## config.mk

```make
export PLATFORM = ihp-sg13g2
export DESIGN_NAME = mux_n_sequencial
export DESIGN_NICKNAME = d
export VERILOG_FILES = /design/src/rtl/mux_n_sequencial.sv
export SDC_FILE = /design/constraint.sdc
export NUM_CORES = 1
export LEC_CHECK = 0
export ABC_AREA = 1
export ABC_CLOCK_PERIOD_IN_PS = 1800
export BUFFER_PORTS_ARGS = -buffer_cell sg13g2_buf_2
export CAP_MARGIN = 10
export CELL_PAD_IN_SITES_DETAIL_PLACEMENT = 1
export CELL_PAD_IN_SITES_GLOBAL_PLACEMENT = 1
export CORE_AREA = 18 18 86 89
export CTS_CLUSTER_DIAMETER = 60
export CTS_CLUSTER_SIZE = 6
export DETAILED_ROUTE_END_ITERATION = 12
export DIE_AREA = 0 0 104 107
export GPL_TIMING_DRIVEN = 0
export PLACE_DENSITY = 0.87
export SYNTH_ARGS = -nofsm -noshare
export SYNTH_HDL_FRONTEND = slang
export SYNTH_SLANG_ARGS = --single-unit
```

## constraint.sdc

```tcl
create_clock -name clock -period 1.8 [get_ports clock]
set_input_delay 0.36 -clock clock [delete_from_list [all_inputs] [get_ports clock]]
set_output_delay 0.36 -clock clock [all_outputs]
set_load 0.005 [all_outputs]
```

## src/rtl/mux_n_sequencial.sv

```systemverilog
// Registered N-channel mux: manual select via Controle, or round-robin scan.
// Latency 1 cycle, no backpressure; Habilita=0 freezes state and drops the strobes.
module mux_n_sequencial #(
    parameter int LARGURA = 8,
    parameter int CANAIS  = 3,
    parameter int SEL_W   = 2
) (
    input  logic                        clock,
    input  logic                        reset_n,
    input  logic [CANAIS*LARGURA-1:0]   Entradas,
    input  logic [SEL_W-1:0]            Controle,
    input  logic                        Modo,
    input  logic                        Habilita,
    output logic [LARGURA-1:0]          Resultado,
    output logic [SEL_W-1:0]            Canal_atual,
    output logic                        Valido,
    output logic                        Erro,
    output logic                        Fim_varredura
);

    localparam int               NSEL     = 2 ** SEL_W;
    localparam logic [SEL_W:0]   CANAIS_W = (SEL_W + 1)'(CANAIS);
    localparam logic [SEL_W-1:0] ULTIMO   = SEL_W'(CANAIS - 1);

    typedef enum logic {MANUAL = 1'b0, VARREDURA = 1'b1} estado_t;

    estado_t            estado;
    estado_t            proximo;
    logic [SEL_W-1:0]   ponteiro;
    logic [LARGURA-1:0] canais [NSEL];

    logic               captura;
    logic [SEL_W-1:0]   canal_cap;
    logic [SEL_W-1:0]   ponteiro_prox;
    logic               carrega_ponteiro;
    logic               carrega_erro;
    logic               erro_prox;
    logic               fim_prox;
    logic               sel_valido;
    logic [SEL_W-1:0]   canal_scan;

    // Unused select codes read as zero so the mux index never leaves the bus.
    for (genvar k = 0; k < NSEL; k++) begin : g_canais
        if (k < CANAIS) begin : g_ativo
            assign canais[k] = Entradas[k*LARGURA +: LARGURA];
        end else begin : g_vazio
            assign canais[k] = '0;
        end
    end

    always_ff @(posedge clock or negedge reset_n) begin
        if (!reset_n) begin
            estado <= MANUAL;
        end else begin
            estado <= proximo;
        end
    end

    always_comb begin
        proximo = Modo ? VARREDURA : MANUAL;
    end

    always_comb begin
        sel_valido       = ({1'b0, Controle} < CANAIS_W);
        canal_scan       = (estado == MANUAL) ? '0 : ponteiro;
        captura          = 1'b0;
        canal_cap        = Controle;
        ponteiro_prox    = ponteiro;
        carrega_ponteiro = 1'b0;
        carrega_erro     = 1'b0;
        erro_prox        = 1'b0;
        fim_prox         = 1'b0;
        if (Modo) begin
            canal_cap = canal_scan;
            if (Habilita) begin
                captura          = 1'b1;
                carrega_erro     = 1'b1;
                carrega_ponteiro = 1'b1;
                ponteiro_prox    = (canal_scan == ULTIMO) ? '0 : canal_scan + 1'b1;
                fim_prox         = (canal_scan == ULTIMO);
            end else if (estado == MANUAL) begin
                // Entering scan while disabled still restarts the sweep.
                carrega_ponteiro = 1'b1;
                ponteiro_prox    = '0;
            end
        end else if (Habilita) begin
            captura      = sel_valido;
            carrega_erro = 1'b1;
            erro_prox    = !sel_valido;
        end
    end

    always_ff @(posedge clock or negedge reset_n) begin
        if (!reset_n) begin
            Resultado     <= '0;
            Canal_atual   <= '0;
            Valido        <= 1'b0;
            Erro          <= 1'b0;
            Fim_varredura <= 1'b0;
            ponteiro      <= '0;
        end else begin
            Valido        <= captura;
            Fim_varredura <= fim_prox;
            if (captura) begin
                Resultado   <= canais[canal_cap];
                Canal_atual <= canal_cap;
            end
            if (carrega_erro) begin
                Erro <= erro_prox;
            end
            if (carrega_ponteiro) begin
                ponteiro <= ponteiro_prox;
            end
        end
    end

endmodule

```

## ihp-sg13g2_excerpts/config.mk

```make
# Excerpt of ihp-sg13g2/config.mk
# A value set with ?= is a default, which the design's own settings replace.
export DONT_USE_CELLS += \
sg13g2_lgcp_1 \
sg13g2_sighold \
sg13g2_slgcp_1 \
sg13g2_dfrbp_2
export IO_PLACER_V ?= Metal2
export IO_PLACER_H ?= Metal3
export CORE_MARGIN ?= 17.5
export PLACE_DENSITY ?= 0.65
export MIN_ROUTING_LAYER    ?= Metal2
export MAX_ROUTING_LAYER    ?= Metal5
```

## ihp-sg13g2_excerpts/tech.lef

```lef
# Excerpt of ihp-sg13g2/lef/sg13g2_tech.lef
LAYER Metal1
  TYPE ROUTING ;
  DIRECTION HORIZONTAL ;
  PITCH 0.42 ;
  WIDTH 0.16 ;
END Metal1
LAYER Metal2
  TYPE ROUTING ;
  DIRECTION VERTICAL ;
  PITCH 0.48 ;
  WIDTH 0.20 ;
END Metal2
LAYER Metal3
  TYPE ROUTING ;
  DIRECTION HORIZONTAL ;
  PITCH 0.42 ;
  WIDTH 0.20 ;
END Metal3
LAYER Metal4
  TYPE ROUTING ;
  DIRECTION VERTICAL ;
  PITCH 0.48 ;
  WIDTH 0.20 ;
END Metal4
LAYER Metal5
  TYPE ROUTING ;
  DIRECTION HORIZONTAL ;
  PITCH 0.42 ;
  WIDTH 0.20 ;
END Metal5
# Excerpt of ihp-sg13g2/lef/sg13g2_stdcell.lef
SITE CoreSite
  CLASS CORE ;
  SIZE 0.48 BY 3.78 ;
END CoreSite
```

## ihp-sg13g2_excerpts/setRC.tcl

```tcl
# Excerpt of ihp-sg13g2/setRC.tcl
# kohm/um and pF/um, for estimates until the routed wires are extracted.
set_layer_rc -layer Metal2 -resistance 2.53519E-03 -capacitance 1.69121E-04
set_layer_rc -layer Metal3 -resistance 1.54329E-03 -capacitance 1.82832E-04
set_layer_rc -layer Metal4 -resistance 6.31424E-04 -capacitance 1.66454E-04
set_layer_rc -layer Metal5 -resistance 6.84051E-04 -capacitance 8.57431E-05
set_wire_rc -signal -resistance 2.07259E-03 -capacitance 1.73072E-04
set_wire_rc -clock -resistance 2.48603E-03 -capacitance 1.44812E-04
```

## ihp-sg13g2_excerpts/cells.lib

```liberty
/* Excerpt of the cell library that the flow read, with its values unchanged. Cells: for some kinds
   of gate, the type with the most instances after synthesis (run 1). Some cells of the worst setup
   path after synthesis (run 1) are included. Some of that path's arcs have their delay table, in
   full. Other cells, attributes and tables are omitted. */
/* ihp-sg13g2/lib/sg13g2_stdcell_typ_1p20V_25C.lib */
library (sg13g2_stdcell_typ_1p20V_25C) {
  delay_model : table_lookup;
  capacitive_load_unit (1,pf);
  leakage_power_unit : "1pW";
  time_unit : "1ns";
  voltage_unit : "1V";
  nom_temperature : 25;
  nom_voltage : 1.2;
  operating_conditions (sg13g2_stdcell_typ_1p20V_25C) {
    process : 1;
    temperature : 25;
    voltage : 1.2;
  }
  lu_table_template (TIMING_DELAY_7x7ds1) {
    variable_1 : input_net_transition;
    variable_2 : total_output_net_capacitance;
  }
  cell (sg13g2_buf_16) {
    area : 45.36;
    pin (X) {
      direction : "output";
      function : "A";
      timing () {
        related_pin : "A";
        timing_sense : positive_unate;
        timing_type : combinational;
        cell_rise (TIMING_DELAY_7x7ds1) {
          index_1 ("0.0186, 0.0966, 0.174, 0.3294, 0.6408, 1.263, 2.5074");
          index_2 ("0.001, 0.3744, 0.624, 1.0368, 1.728, 2.88, 4.8");
          values ( \
            "0.0559696, 0.129942, 0.174003, 0.246122, 0.366899, 0.567565, 0.901839", \
            "0.09361, 0.168776, 0.212744, 0.284899, 0.405533, 0.606663, 0.940961", \
            "0.118026, 0.195208, 0.238981, 0.311206, 0.431669, 0.632459, 0.966917", \
            "0.153532, 0.234971, 0.278392, 0.350112, 0.470125, 0.670778, 1.00496", \
            "0.20233, 0.294003, 0.336776, 0.408536, 0.527923, 0.72739, 1.06152", \
            "0.267844, 0.375442, 0.419163, 0.490642, 0.60992, 0.808407, 1.14129", \
            "0.357741, 0.487835, 0.534002, 0.609052, 0.728364, 0.926306, 1.25873" \
          );
        }
      }
    }
    pin (A) {
      direction : "input";
      capacitance : 0.0170499;
    }
  }
  cell (sg13g2_dfrbpq_1) {
    area : 48.9888;
    cell_leakage_power : 510.516;
    pin (Q) {
      direction : "output";
      function : "IQ";
    }
    pin (CLK) {
      direction : "input";
      capacitance : 0.00276968;
    }
    pin (D) {
      direction : "input";
      capacitance : 0.00141962;
    }
    pin (RESET_B) {
      direction : "input";
      capacitance : 0.00508666;
    }
    ff (IQ,IQN) {
      clear : "RESET_B'";
      clocked_on : "CLK";
      next_state : "D";
    }
  }
  cell (sg13g2_inv_1) {
    area : 5.4432;
    cell_leakage_power : 63.0032;
    pin (Y) {
      direction : "output";
      function : "!(A)";
    }
    pin (A) {
      direction : "input";
      capacitance : 0.00286745;
    }
  }
  cell (sg13g2_inv_4) {
    area : 10.8864;
    pin (Y) {
      direction : "output";
      function : "!(A)";
      timing () {
        related_pin : "A";
        timing_sense : negative_unate;
        timing_type : combinational;
        cell_rise (TIMING_DELAY_7x7ds1) {
          index_1 ("0.0186, 0.0966, 0.174, 0.3294, 0.6408, 1.263, 2.5074");
          index_2 ("0.001, 0.0936, 0.156, 0.2592, 0.432, 0.72, 1.2");
          values ( \
            "0.01671, 0.0844096, 0.127816, 0.19952, 0.319393, 0.519524, 0.852236", \
            "0.031066, 0.126824, 0.17191, 0.243966, 0.363921, 0.563875, 0.897199", \
            "0.0379709, 0.16034, 0.210845, 0.285806, 0.406411, 0.6062, 0.939507", \
            "0.0459545, 0.212193, 0.275806, 0.363018, 0.491678, 0.694287, 1.02737", \
            "0.0547583, 0.287164, 0.373185, 0.487323, 0.642389, 0.864387, 1.20605", \
            "0.0626853, 0.384039, 0.507319, 0.662527, 0.868879, 1.14411, 1.53181", \
            "0.0663318, 0.503964, 0.678712, 0.903827, 1.19042, 1.56368, 2.05668" \
          );
        }
      }
    }
    pin (A) {
      direction : "input";
      capacitance : 0.0112211;
    }
  }
  cell (sg13g2_nand2_1) {
    area : 7.2576;
    cell_leakage_power : 81.2456;
    pin (Y) {
      direction : "output";
      function : "!(A*B)";
    }
    pin (A) {
      direction : "input";
      capacitance : 0.00288593;
    }
    pin (B) {
      direction : "input";
      capacitance : 0.00297812;
    }
  }
  cell (sg13g2_nand2_2) {
    area : 10.8864;
    pin (Y) {
      direction : "output";
      function : "!(A*B)";
      timing () {
        related_pin : "A";
        timing_sense : negative_unate;
        timing_type : combinational;
        cell_fall (TIMING_DELAY_7x7ds1) {
          index_1 ("0.0186, 0.0966, 0.174, 0.3294, 0.6408, 1.263, 2.5074");
          index_2 ("0.001, 0.0468, 0.078, 0.1296, 0.216, 0.36, 0.6");
          values ( \
            "0.027759, 0.128487, 0.194985, 0.3049, 0.488909, 0.795165, 1.30555", \
            "0.0486642, 0.169885, 0.237191, 0.347275, 0.531201, 0.837848, 1.34838", \
            "0.0604594, 0.205843, 0.277278, 0.388975, 0.572965, 0.879277, 1.39052", \
            "0.0763355, 0.262417, 0.345925, 0.467489, 0.655471, 0.962134, 1.4726", \
            "0.099341, 0.346731, 0.452737, 0.598365, 0.809961, 1.12933, 1.64114", \
            "0.131764, 0.467953, 0.607116, 0.796369, 1.05556, 1.42464, 1.97195", \
            "0.178595, 0.631576, 0.82412, 1.07624, 1.41814, 1.88283, 2.53313" \
          );
        }
      }
    }
    pin (A) {
      direction : "input";
      capacitance : 0.00559162;
    }
    pin (B) {
      direction : "input";
      capacitance : 0.00571313;
    }
  }
}
```

Use of the excerpt's cells after synthesis (run 1)
Instances and area: nand2_1 (number 35, area of all instances 254.0 µm²); dfrbpq_1 (number 16, area of all instances 783.8 µm²); inv_1 (number 14, area of all instances 76.2 µm²); nand2_2 (number 8, area of all instances 87.1 µm²); inv_4 (number 2, area of all instances 21.8 µm²); buf_16 (number 1, area of all instances 45.4 µm²); other types (12) (number 41, area of all instances 453.6 µm²); total (number 117, area of all instances 1721.9 µm²).

Cell delays on the worst setup path before layout (run 1)
OpenSTA, ideal clock, no wires.

Kind: input to register. Input arrival: 0.3600 ns.

Arc by arc: inv_4 (timing arc A->Y, edge in and out fall->rise, input slew 0.0000 ns, fanout 2, load capacitance 0.0086 pF, arc delay 0.0183 ns); nand2_2 (timing arc A->Y, edge in and out rise->fall, input slew 0.0133 ns, fanout 2, load capacitance 0.0058 pF, arc delay 0.0367 ns); o21ai_1 (timing arc A2->Y, edge in and out fall->rise, input slew 0.0290 ns, fanout 2, load capacitance 0.0116 pF, arc delay 0.1377 ns); buf_8 (timing arc A->X, edge in and out rise->rise, input slew 0.1499 ns, fanout 10, load capacitance 0.0438 pF, arc delay 0.1280 ns); buf_16 (timing arc A->X, edge in and out rise->rise, input slew 0.0406 ns, fanout 10, load capacitance 0.0359 pF, arc delay 0.0735 ns); nand2_2 (timing arc A->Y, edge in and out rise->fall, input slew 0.0239 ns, fanout 1, load capacitance 0.0031 pF, arc delay 0.0339 ns); o21ai_1 (timing arc B1->Y, edge in and out fall->rise, input slew 0.0259 ns, fanout 1, load capacitance 0.0014 pF, arc delay 0.0299 ns).

Data arrival time: 0.8180 ns. Data required time: 1.6730 ns. Setup slack: 0.8550 ns.

==> report_table.html, run 1 <==
<table>
<tr><th>Metric</th><th>Value</th></tr>
<tr><th colspan="2">Run status</th></tr>
<tr><td>Outcome</td><td>completed</td></tr>
<tr><th colspan="2">Clock network</th></tr>
<tr><td>Hold-fix buffers at CTS</td><td>0</td></tr>
<tr><td>Root Buffer Master</td><td>sg13g2_buf_2</td></tr>
<tr><td>Number of buffers created by CTS</td><td>5</td></tr>
<tr><td>Clock tree from TritonCTS</td><td>done</td></tr>
<tr><td>Total number of H-tree levels</td><td>2</td></tr>
<tr><td>Quantity of gates resized following cts</td><td>0</td></tr>
<tr><td>Clock-pin slew on the worst setup and hold paths</td><td>0.04 ns</td></tr>
<tr><td>Clk buf depth</td><td>2</td></tr>
<tr><td>Insertion delay of the later-clocked pin in the worst-skew pair</td><td>0.19 ns</td></tr>
<tr><td>Number of sinks handled by clock tree synthesis</td><td>16</td></tr>
<tr><td>Number of buffers inserted by post-CTS setup repair</td><td>0</td></tr>
<tr><th colspan="2">Cells and area</th></tr>
<tr><td>Layout net count</td><td>202</td></tr>
<tr><td>Ratio of cells with drive above 1 in the final layout</td><td>37.1%</td></tr>
<tr><td>Leading cell type in the layout, fill and taps excluded</td><td>sg13g2_buf_2</td></tr>
<tr><td>Final Instance Area</td><td>0.00219 mm²</td></tr>
<tr><td>Area growth from synthesis to layout</td><td>27.3%</td></tr>
<tr><td>Final standard cell utilization of the core</td><td>47.6%</td></tr>
<tr><td>Antenna Cells</td><td>0</td></tr>
<tr><td>Commonest cells after routing, fill and taps aside</td><td>sg13g2_buf_2, sg13g2_nand2_1, sg13g2_dfrbpq_1</td></tr>
<tr><th colspan="2">Route</th></tr>
<tr><td>Metal3 wire length</td><td>1540 µm</td></tr>
<tr><td>Wirelength per Cell</td><td>25.3 µm</td></tr>
<tr><td>Number of iterations in the first detailed-routing pass</td><td>4</td></tr>
<tr><td>DRT Metal2 WL</td><td>2690 µm</td></tr>
<tr><td>Routed vias</td><td>900</td></tr>
<tr><td>Total wire length</td><td>4300 µm</td></tr>
<tr><td>Routed Antenna Nets</td><td>0</td></tr>
<tr><td>DRC errors left</td><td>0</td></tr>
<tr><td>Vias per std cell</td><td>5.29</td></tr>
<tr><td>Violation count after the first detailed-routing iteration</td><td>42</td></tr>
<tr><td>Routed wl Metal4</td><td>61 µm</td></tr>
<tr><th colspan="2">GRT</th></tr>
<tr><td>Grt peak-use layer</td><td>Metal2</td></tr>
<tr><td>Global Route Metal3 Usage</td><td>7.49%</td></tr>
<tr><td>Number of global-route vias before repair</td><td>982</td></tr>
<tr><td>Sum of overflow across all layers after global routing</td><td>0</td></tr>
<tr><td>Largest net degree at the start of global routing</td><td>9</td></tr>
<tr><td>Wire length of the first global-routing pass</td><td>6620 µm</td></tr>
<tr><td>Routing usage on Metal2</td><td>16.8%</td></tr>
<tr><td>Initial antenna violation count</td><td>0</td></tr>
<tr><td>Total global-route track usage</td><td>5.70%</td></tr>
<tr><td>Metal4 routing resource usage after global routing</td><td>0%</td></tr>
<tr><th colspan="2">Setup path</th></tr>
<tr><td>CP Max Fanout</td><td>8</td></tr>
<tr><td>Critical path data required time</td><td>1.86 ns</td></tr>
<tr><td>Critical path start-end classification</td><td>in2reg</td></tr>
<tr><td>Worst reg2reg endpoint</td><td>Resultado[7]</td></tr>
<tr><td>Critical Path Source Type</td><td>input port</td></tr>
<tr><td>Beginning of the worst register-to-register path</td><td>estado</td></tr>
<tr><td>R2R depth</td><td>8</td></tr>
<tr><td>Endpoint arrival time on the critical path</td><td>1.49 ns</td></tr>
<tr><td>Sort of element at the end of the critical path</td><td>flop</td></tr>
<tr><td>Reg2Reg Setup Slack</td><td>0.65 ns</td></tr>
<tr><th colspan="2">Timing</th></tr>
<tr><td>Setup repair after global routing missed its margin</td><td>no</td></tr>
<tr><td># setup viols final</td><td>0</td></tr>
<tr><td>Final clock skew</td><td>0.0133 ns</td></tr>
<tr><td>Pins over their fanout limit</td><td>0</td></tr>
<tr><td>Slew at the pin closest to its max-slew limit</td><td>0.337 ns</td></tr>
<tr><td>Post-route setup TNS</td><td>0 ns</td></tr>
<tr><td>Minimum clock period</td><td>1.43 ns</td></tr>
<tr><td>Final worst-path cycle share</td><td>79.4%</td></tr>
<tr><td>Max Fclk</td><td>0.700 GHz</td></tr>
<tr><td>Smallest setup slack after layout</td><td>0.372 ns</td></tr>
<tr><td>Hold Violations, Final</td><td>0</td></tr>
<tr><td>Final slew viol count</td><td>0</td></tr>
<tr><td>Worst slew margin relative to its limit</td><td>86.5%</td></tr>
<tr><th colspan="2">Hold path</th></tr>
<tr><td>Path category of the worst min-delay check</td><td>reg2reg</td></tr>
<tr><td>Depth of the worst hold-timing path</td><td>2</td></tr>
<tr><td>Min-delay src</td><td>Canal_atual[0]</td></tr>
<tr><td>Endpoint with the worst hold slack</td><td>Canal_atual[0]</td></tr>
<tr><th colspan="2">Logic synthesis</th></tr>
<tr><td>Synth warnings</td><td>1</td></tr>
<tr><td>Post-Syn Nets</td><td>147</td></tr>
<tr><td>Instance count of the mapped netlist</td><td>117</td></tr>
<tr><td>Synth cell types</td><td>18</td></tr>
<tr><td>Post-synthesis sequential area ratio</td><td>45.5%</td></tr>
<tr><td>Cell area after synthesis</td><td>0.00172 mm²</td></tr>
<tr><td>Seq cells post-synth</td><td>16</td></tr>
<tr><td>Syn avg cell area</td><td>14.7 µm²</td></tr>
<tr><th colspan="2">Die</th></tr>
<tr><td>Row count</td><td>18</td></tr>
<tr><td>Die height</td><td>107 µm</td></tr>
<tr><td>Tap cells</td><td>0</td></tr>
<tr><td>Initial Util</td><td>37.4%</td></tr>
<tr><td>Core area</td><td>0.00460 mm²</td></tr>
<tr><td>Die area</td><td>0.0111 mm²</td></tr>
<tr><td>Die W</td><td>104 µm</td></tr>
<tr><td>IO Count</td><td>43</td></tr>
<tr><th colspan="2">Placement</th></tr>
<tr><td>Dpl ws</td><td>0.190 ns</td></tr>
<tr><td>Post-detail-place hpwl</td><td>3590 µm</td></tr>
<tr><td>Final weighted congestion in routability-driven placement</td><td>0.495</td></tr>
<tr><td>Count of input and output buffers</td><td>42</td></tr>
<tr><td>Post-DP Area</td><td>0.00215 mm²</td></tr>
<tr><th colspan="2">Power and ir drop</th></tr>
<tr><td>Power density over cell area</td><td>378 mW/mm²</td></tr>
<tr><td>P_sw</td><td>0.000168 W</td></tr>
<tr><td>Internal Dissipation</td><td>0.000660 W</td></tr>
<tr><td>Switching part of the total power</td><td>20.3%</td></tr>
<tr><td>Clock group share of total power</td><td>16.1%</td></tr>
<tr><td>Comb pwr share</td><td>18.7%</td></tr>
<tr><td>Leak Pwr</td><td>145 nW</td></tr>
<tr><td>Register share of total power</td><td>65.2%</td></tr>
<tr><td>Maximum VDD drop</td><td>1680 µV</td></tr>
<tr><th colspan="2">Job</th></tr>
<tr><td>Number of max-cap violations</td><td>0</td></tr>
</table>
[cell usage after synthesis]
| library cell | count | area, µm² |
|---|---|---|
| sg13g2_nand2_1 | 35 | 254 |
| sg13g2_dfrbpq_1 | 16 | 784 |
| sg13g2_inv_1 | 14 | 76.2 |
| sg13g2_a21oi_1 | 10 | 90.7 |
| sg13g2_nand2_2 | 8 | 87.1 |
| sg13g2_nand3_1 | 8 | 72.6 |
| sg13g2_nand3b_1 | 8 | 102 |
| sg13g2_o21ai_1 | 4 | 36.3 |
| sg13g2_nor2b_1 | 3 | 27.2 |
| sg13g2_buf_8 | 2 | 47.2 |
| sg13g2_inv_4 | 2 | 21.8 |
| sg13g2_and3_1 | 1 | 12.7 |
| sg13g2_buf_16 | 1 | 45.4 |
| sg13g2_buf_4 | 1 | 14.5 |
| sg13g2_mux2_1 | 1 | 18.1 |
| sg13g2_nor2_2 | 1 | 10.9 |
| sg13g2_nor2b_2 | 1 | 12.7 |
| sg13g2_nor3_1 | 1 | 9.07 |
[worst max-delay path: stages]
cell,delay (ns)
sg13g2_buf_2,0.10
sg13g2_inv_4,0.04
sg13g2_nand2_2,0.04
sg13g2_o21ai_1,0.16
sg13g2_buf_8,0.13
sg13g2_buf_1,0.20
sg13g2_buf_16,0.13
sg13g2_buf_1,0.17
sg13g2_nand2_1,0.10
sg13g2_nand2_1,0.05
[stage by stage]
| stage | hold slack [ns] | total power (W) | std cells |
|---|---|---|---|
| 6_report | 0.293 | 0.000828 | 170 |
| 5_1_grt | 0.294 | 0.000871 | 170 |
| 4_1_cts | 0.296 | 0.000837 | 170 |
| 3_5_place_dp | 0.282 | 0.000704 | 165 |
| 3_3_place_gp | 0.279 | 0.000691 | 159 |
| 2_1_floorplan | 0.275 | 0.000623 | 117 |
[flip-flops by register name (all words and copies together), names as in the netlist]
| name | count |
|---|---|
| Resultado | 8 |
| ponteiro | 2 |
| estado | 1 |
| Fim_varredura | 1 |
| Canal_atual | 2 |
| Erro | 1 |
| Valido | 1 |
[cell type report]
cell class | count | area [µm²]
Clock buffer | 5 | 45.4
Fill cell | 348 | 2410
Timing Repair Buffer | 48 | 425
Multi-Input combinational cell | 81 | 733
Inverter | 16 | 98.0
Sequential cell | 16 | 784
Buffer | 4 | 107
[cell families after synthesis]
family | count (synthesis) | synth area share [%]
mux | 1 | 1.05
flops | 16 | 45.5
buf+inv | 20 | 11.9
simple gates | 66 | 34.1
compound gates | 14 | 7.38
[per-layer routing]
layer   vias up  share of wire [%]
Metal1      487                  -
Metal2      402                 63
Metal5        -                  0
Metal4        0                1.4
Metal3       11                 36
[how the worst max path moves through the flow]
stage	endpoint	from	cells past startpoint	slack, ns
final	Resultado[4]	Modo	10	0.37
after global routing	Resultado[4]	Modo	10	0.27
after CTS	Resultado[4]	Modo	10	0.38
after detailed placement	Resultado[4]	Modo	10	0.19
after global placement	Resultado[3]	Modo	6	0.68
after floorplan	Canal_atual[1]	Modo	7	0.85
[power groups by stage]
stage | Sequential (W) | Clock, W | Combinational (W)
after global placement | 0.000546 | 0 | 0.000146
after detailed placement | 0.000546 | 0 | 0.000157
after floorplan | 0.000546 | 0 | 0.0000773
after global routing | 0.000542 | 0.000155 | 0.000174
final | 0.000540 | 0.000133 | 0.000155
after CTS | 0.000540 | 0.000138 | 0.000158
Note: power is estimated with default switching activity, not from simulation.
==> run 2: changes to the inputs <==
ABC_CLOCK_PERIOD_IN_PS = 1300   (was 1800)
CORE_AREA = 18 18 92 95   (was 18 18 86 89)
DIE_AREA = 0 0 110 113   (was 0 0 104 107)
PLACE_DENSITY = 0.79   (was 0.87)
clock period = 1.3 ns   (was 1.8 ns; I/O delays follow)
==> run 2 against run 1 <==
Via count up 0.78%. Sequential share of layout area down 0.47 points. Register-to-register slack worse by 0.47 ns. Core utilization down 7.6 points. Sequential cell count unchanged. Critical endpoint is now Resultado[5]. Largest cell class unchanged.
==> report_table.html, run 2 (synthesis results as in run 1) <==
<table>
<tr><th>Metric</th><th>Value</th></tr>
<tr><th colspan="2">Run status</th></tr>
<tr><td>Outcome</td><td>completed</td></tr>
<tr><th colspan="2">Route</th></tr>
<tr><td>Violation count after the first detailed-routing iteration</td><td>48 (+14%)</td></tr>
<tr><td>Vias per std cell</td><td>5.34 (+0.78%)</td></tr>
<tr><td>Wirelength per Cell</td><td>24.7 µm (-2.2%)</td></tr>
<tr><td>DRC errors left</td><td>0 (unchanged)</td></tr>
<tr><td>Total wire length</td><td>4200 µm (-2.2%)</td></tr>
<tr><td>Number of iterations in the first detailed-routing pass</td><td>4 (unchanged)</td></tr>
<tr><td>Routed Antenna Nets</td><td>0 (unchanged)</td></tr>
<tr><td>Routed vias</td><td>907 (+0.78%)</td></tr>
<tr><th colspan="2">Placement</th></tr>
<tr><td>Post-detail-place hpwl</td><td>3560 µm (-0.80%)</td></tr>
<tr><td>Placed Cells incl. Taps</td><td>165 (unchanged)</td></tr>
<tr><td>Final weighted congestion in routability-driven placement</td><td>0.549 (+11%)</td></tr>
<tr><td>Dpl ws</td><td>-0.183 ns (-0.372 ns)</td></tr>
<tr><td>Count of input and output buffers</td><td>42 (unchanged)</td></tr>
<tr><th colspan="2">Setup path</th></tr>
<tr><td>CP max stage delay</td><td>0.16 ns (-0.04 ns)</td></tr>
<tr><td>Last element of the critical path</td><td>Resultado[5]</td></tr>
<tr><td>Endpoint arrival time on the critical path</td><td>1.26 ns (-0.23 ns)</td></tr>
<tr><td>Worst reg2reg endpoint</td><td>Resultado[6]</td></tr>
<tr><td>Critical Path Source Type</td><td>input port</td></tr>
<tr><td>Reg2Reg Setup Slack</td><td>0.18 ns (-0.47 ns)</td></tr>
<tr><td>Critical path data required time</td><td>1.37 ns (-0.49 ns)</td></tr>
<tr><td>Slowest cell on the critical path</td><td>sg13g2_o21ai_1</td></tr>
<tr><td>Critical path startpoint</td><td>Modo</td></tr>
<tr><td>Beginning of the worst register-to-register path</td><td>estado</td></tr>
<tr><td>R2R depth</td><td>8 (unchanged)</td></tr>
<tr><td>Sort of element at the end of the critical path</td><td>flop</td></tr>
<tr><td>CP Cell Sequence</td><td>buf_2 &gt; inv_4 &gt; nand2_2 &gt; o21ai_1 &gt; buf_8 &gt; buf_2 &gt; buf_16 &gt; buf_1 &gt; nand2_1 &gt; nand2_1</td></tr>
<tr><td>CP Max Fanout</td><td>8 (unchanged)</td></tr>
<tr><td>Critical path start-end classification</td><td>in2reg</td></tr>
<tr><th colspan="2">Timing</th></tr>
<tr><td>Worst-case hold slack</td><td>0.218 ns (-0.0748 ns)</td></tr>
<tr><td>Slew at the pin closest to its max-slew limit</td><td>0.323 ns (-0.0142 ns)</td></tr>
<tr><td>Final clock skew</td><td>0.00591 ns (-0.00741 ns)</td></tr>
<tr><td>Setup repair after global routing missed its margin</td><td>no</td></tr>
<tr><td>Smallest setup slack after layout</td><td>0.105 ns (-0.267 ns)</td></tr>
<tr><td># setup viols final</td><td>0 (unchanged)</td></tr>
<tr><td>Pins over their fanout limit</td><td>0 (unchanged)</td></tr>
<tr><td>Minimum clock period</td><td>1.20 ns</td></tr>
<tr><td>Hold Violations, Final</td><td>0 (unchanged)</td></tr>
<tr><td>Final slew viol count</td><td>0 (unchanged)</td></tr>
<tr><td>Max Fclk</td><td>0.837 GHz</td></tr>
<tr><td>Final worst-path cycle share</td><td>91.9%</td></tr>
<tr><td>Worst slew margin relative to its limit</td><td>87.1% (+0.56 points)</td></tr>
<tr><th colspan="2">Cells and area</th></tr>
<tr><td>Layout net count</td><td>202 (unchanged)</td></tr>
<tr><td>Antenna Cells</td><td>0 (unchanged)</td></tr>
<tr><td>Post-route insts no fill</td><td>170 (unchanged)</td></tr>
<tr><td>Number of fill cells</td><td>419 (+20%)</td></tr>
<tr><td>Number of flip-flops in the largest register</td><td>8 (unchanged)</td></tr>
<tr><td>Regs by FF count</td><td>Resultado (8), Canal_atual (2), ponteiro (2)</td></tr>
<tr><td>Commonest cells after routing, fill and taps aside</td><td>sg13g2_buf_2, sg13g2_nand2_1, sg13g2_dfrbpq_1</td></tr>
<tr><td>Leading cell type in the layout, fill and taps excluded</td><td>sg13g2_buf_2</td></tr>
<tr><td>Register ranked first by flip-flop count</td><td>Resultado</td></tr>
<tr><td>Area growth from synthesis to layout</td><td>29.0%</td></tr>
<tr><td>Ratio of cells with drive above 1 in the final layout</td><td>37.6% (+0.59 points)</td></tr>
<tr><th colspan="2">Die</th></tr>
<tr><td>Initial Util</td><td>31.0% (-6.4 points)</td></tr>
<tr><td>IO Count</td><td>43 (unchanged)</td></tr>
<tr><td>Die W</td><td>110 µm (+5.8%)</td></tr>
<tr><td>Die area</td><td>0.0124 mm² (+12%)</td></tr>
<tr><td>Tap cells</td><td>0 (unchanged)</td></tr>
<tr><td>Row count</td><td>20 (+2)</td></tr>
<tr><td>Die height</td><td>113 µm (+5.6%)</td></tr>
<tr><td>Core area</td><td>0.00555 mm² (+21%)</td></tr>
<tr><th colspan="2">Clock network</th></tr>
<tr><td>Hold-fix buffers at CTS</td><td>0 (unchanged)</td></tr>
<tr><td>Clk buf depth</td><td>2 (unchanged)</td></tr>
<tr><td>Number of buffers inserted by post-CTS setup repair</td><td>0 (unchanged)</td></tr>
<tr><td>Quantity of gates resized following cts</td><td>0 (unchanged)</td></tr>
<tr><td>Clock tree from TritonCTS</td><td>done</td></tr>
<tr><td>Insertion delay of the later-clocked pin in the worst-skew pair</td><td>0.18 ns (about the same)</td></tr>
<tr><td>Clock-pin slew on the worst setup and hold paths</td><td>0.04 ns (about the same)</td></tr>
<tr><td>Total number of H-tree levels</td><td>2 (unchanged)</td></tr>
<tr><td>Number of buffers created by CTS</td><td>5 (unchanged)</td></tr>
<tr><td>Number of sinks handled by clock tree synthesis</td><td>16 (unchanged)</td></tr>
<tr><td>Root Buffer Master</td><td>sg13g2_buf_4</td></tr>
<tr><th colspan="2">GRT</th></tr>
<tr><td>Total global-route track usage</td><td>5.04% (-0.66 points)</td></tr>
<tr><td>Initial antenna violation count</td><td>0 (unchanged)</td></tr>
<tr><td>Wire length of the first global-routing pass</td><td>6410 µm (-3.3%)</td></tr>
<tr><td>Largest net degree at the start of global routing</td><td>9 (unchanged)</td></tr>
<tr><td>Sum of overflow across all layers after global routing</td><td>0 (unchanged)</td></tr>
<tr><td>Number of global-route vias before repair</td><td>1,000 (+1.8%)</td></tr>
<tr><th colspan="2">Power and ir drop</th></tr>
<tr><td>Maximum VDD drop</td><td>3200 µV (+91%)</td></tr>
<tr><td>Power density over cell area</td><td>547 mW/mm² (+45%)</td></tr>
<tr><td>Leak Pwr</td><td>204 nW (+41%)</td></tr>
<tr><th colspan="2">Hold path</th></tr>
<tr><td>Path category of the worst min-delay check</td><td>in2reg</td></tr>
<tr><td>Min-delay src</td><td>Modo</td></tr>
<tr><th colspan="2">Job</th></tr>
<tr><td>Number of max-cap violations</td><td>0 (unchanged)</td></tr>
</table>
## run 2: cell count changes in the layout (fill, tap and decap cells not counted)
cell          before  now
sg13g2_buf_1       6    5
sg13g2_buf_4       1    6
sg13g2_buf_2      47   43
## run 2: cell type report
cell class,instances,area [µm²],area share (%)
sequential,16,784,35.3
multi-input combinational,81,733,33.0
timing repair buffer,48,426,19.2
buffer,4,107,4.82
inverter,16,98.0,4.41
clock buffer,5,72.6,3.27
## run 2: routing by layer
layer   up-vias  wire length [µm]  part of all wire, %  track usage [%]
Metal5        -                 0                    0                0
Metal4        0               129                  3.1            0.324
Metal3       14              1860                   44             7.22
Metal2      401              2210                   53             13.7
Metal1      492                 -                    -                -
## run 2: power by group
group | switching, W | internal (W) | total [W]
logic | 0.000103 | 0.000109 | 0.000212
clock network | 0.000111 | 0.000141 | 0.000252
registers | 0.0000197 | 0.000731 | 0.000751
total | 0.000234 | 0.000981 | 0.00122
## run 2: worst min path at each step
stage                                end  slack [ns]  cells after the start
after floorplan           Canal_atual[0]        0.28                      2
after global placement    Canal_atual[1]        0.28                      2
after detailed placement  Canal_atual[1]        0.28                      2
after CTS                         estado        0.21                      1
after global routing              estado        0.21                      1
final                             estado        0.22                      1
## run 2: worst max-delay path: cells and delay by family
family,cells,cell delay [ns]
AO/OA/AOI/OAI,1,0.16
buffers and inverters,6,0.66
AND/OR/NAND/NOR,3,0.17
## run 2: stage by stage
stage	utilization [%]	setup TNS, ns	area, µm²	power [W]
2_1_floorplan	-	0	1720	0.000863
3_3_place_gp	37.9	0	2100	0.000959
3_5_place_dp	38.7	-1.23	2150	0.000974
4_1_cts	40.0	0	2220	0.00123
5_1_grt	40.0	0	2220	0.00128
6_report	40.0	0	2220	0.00122
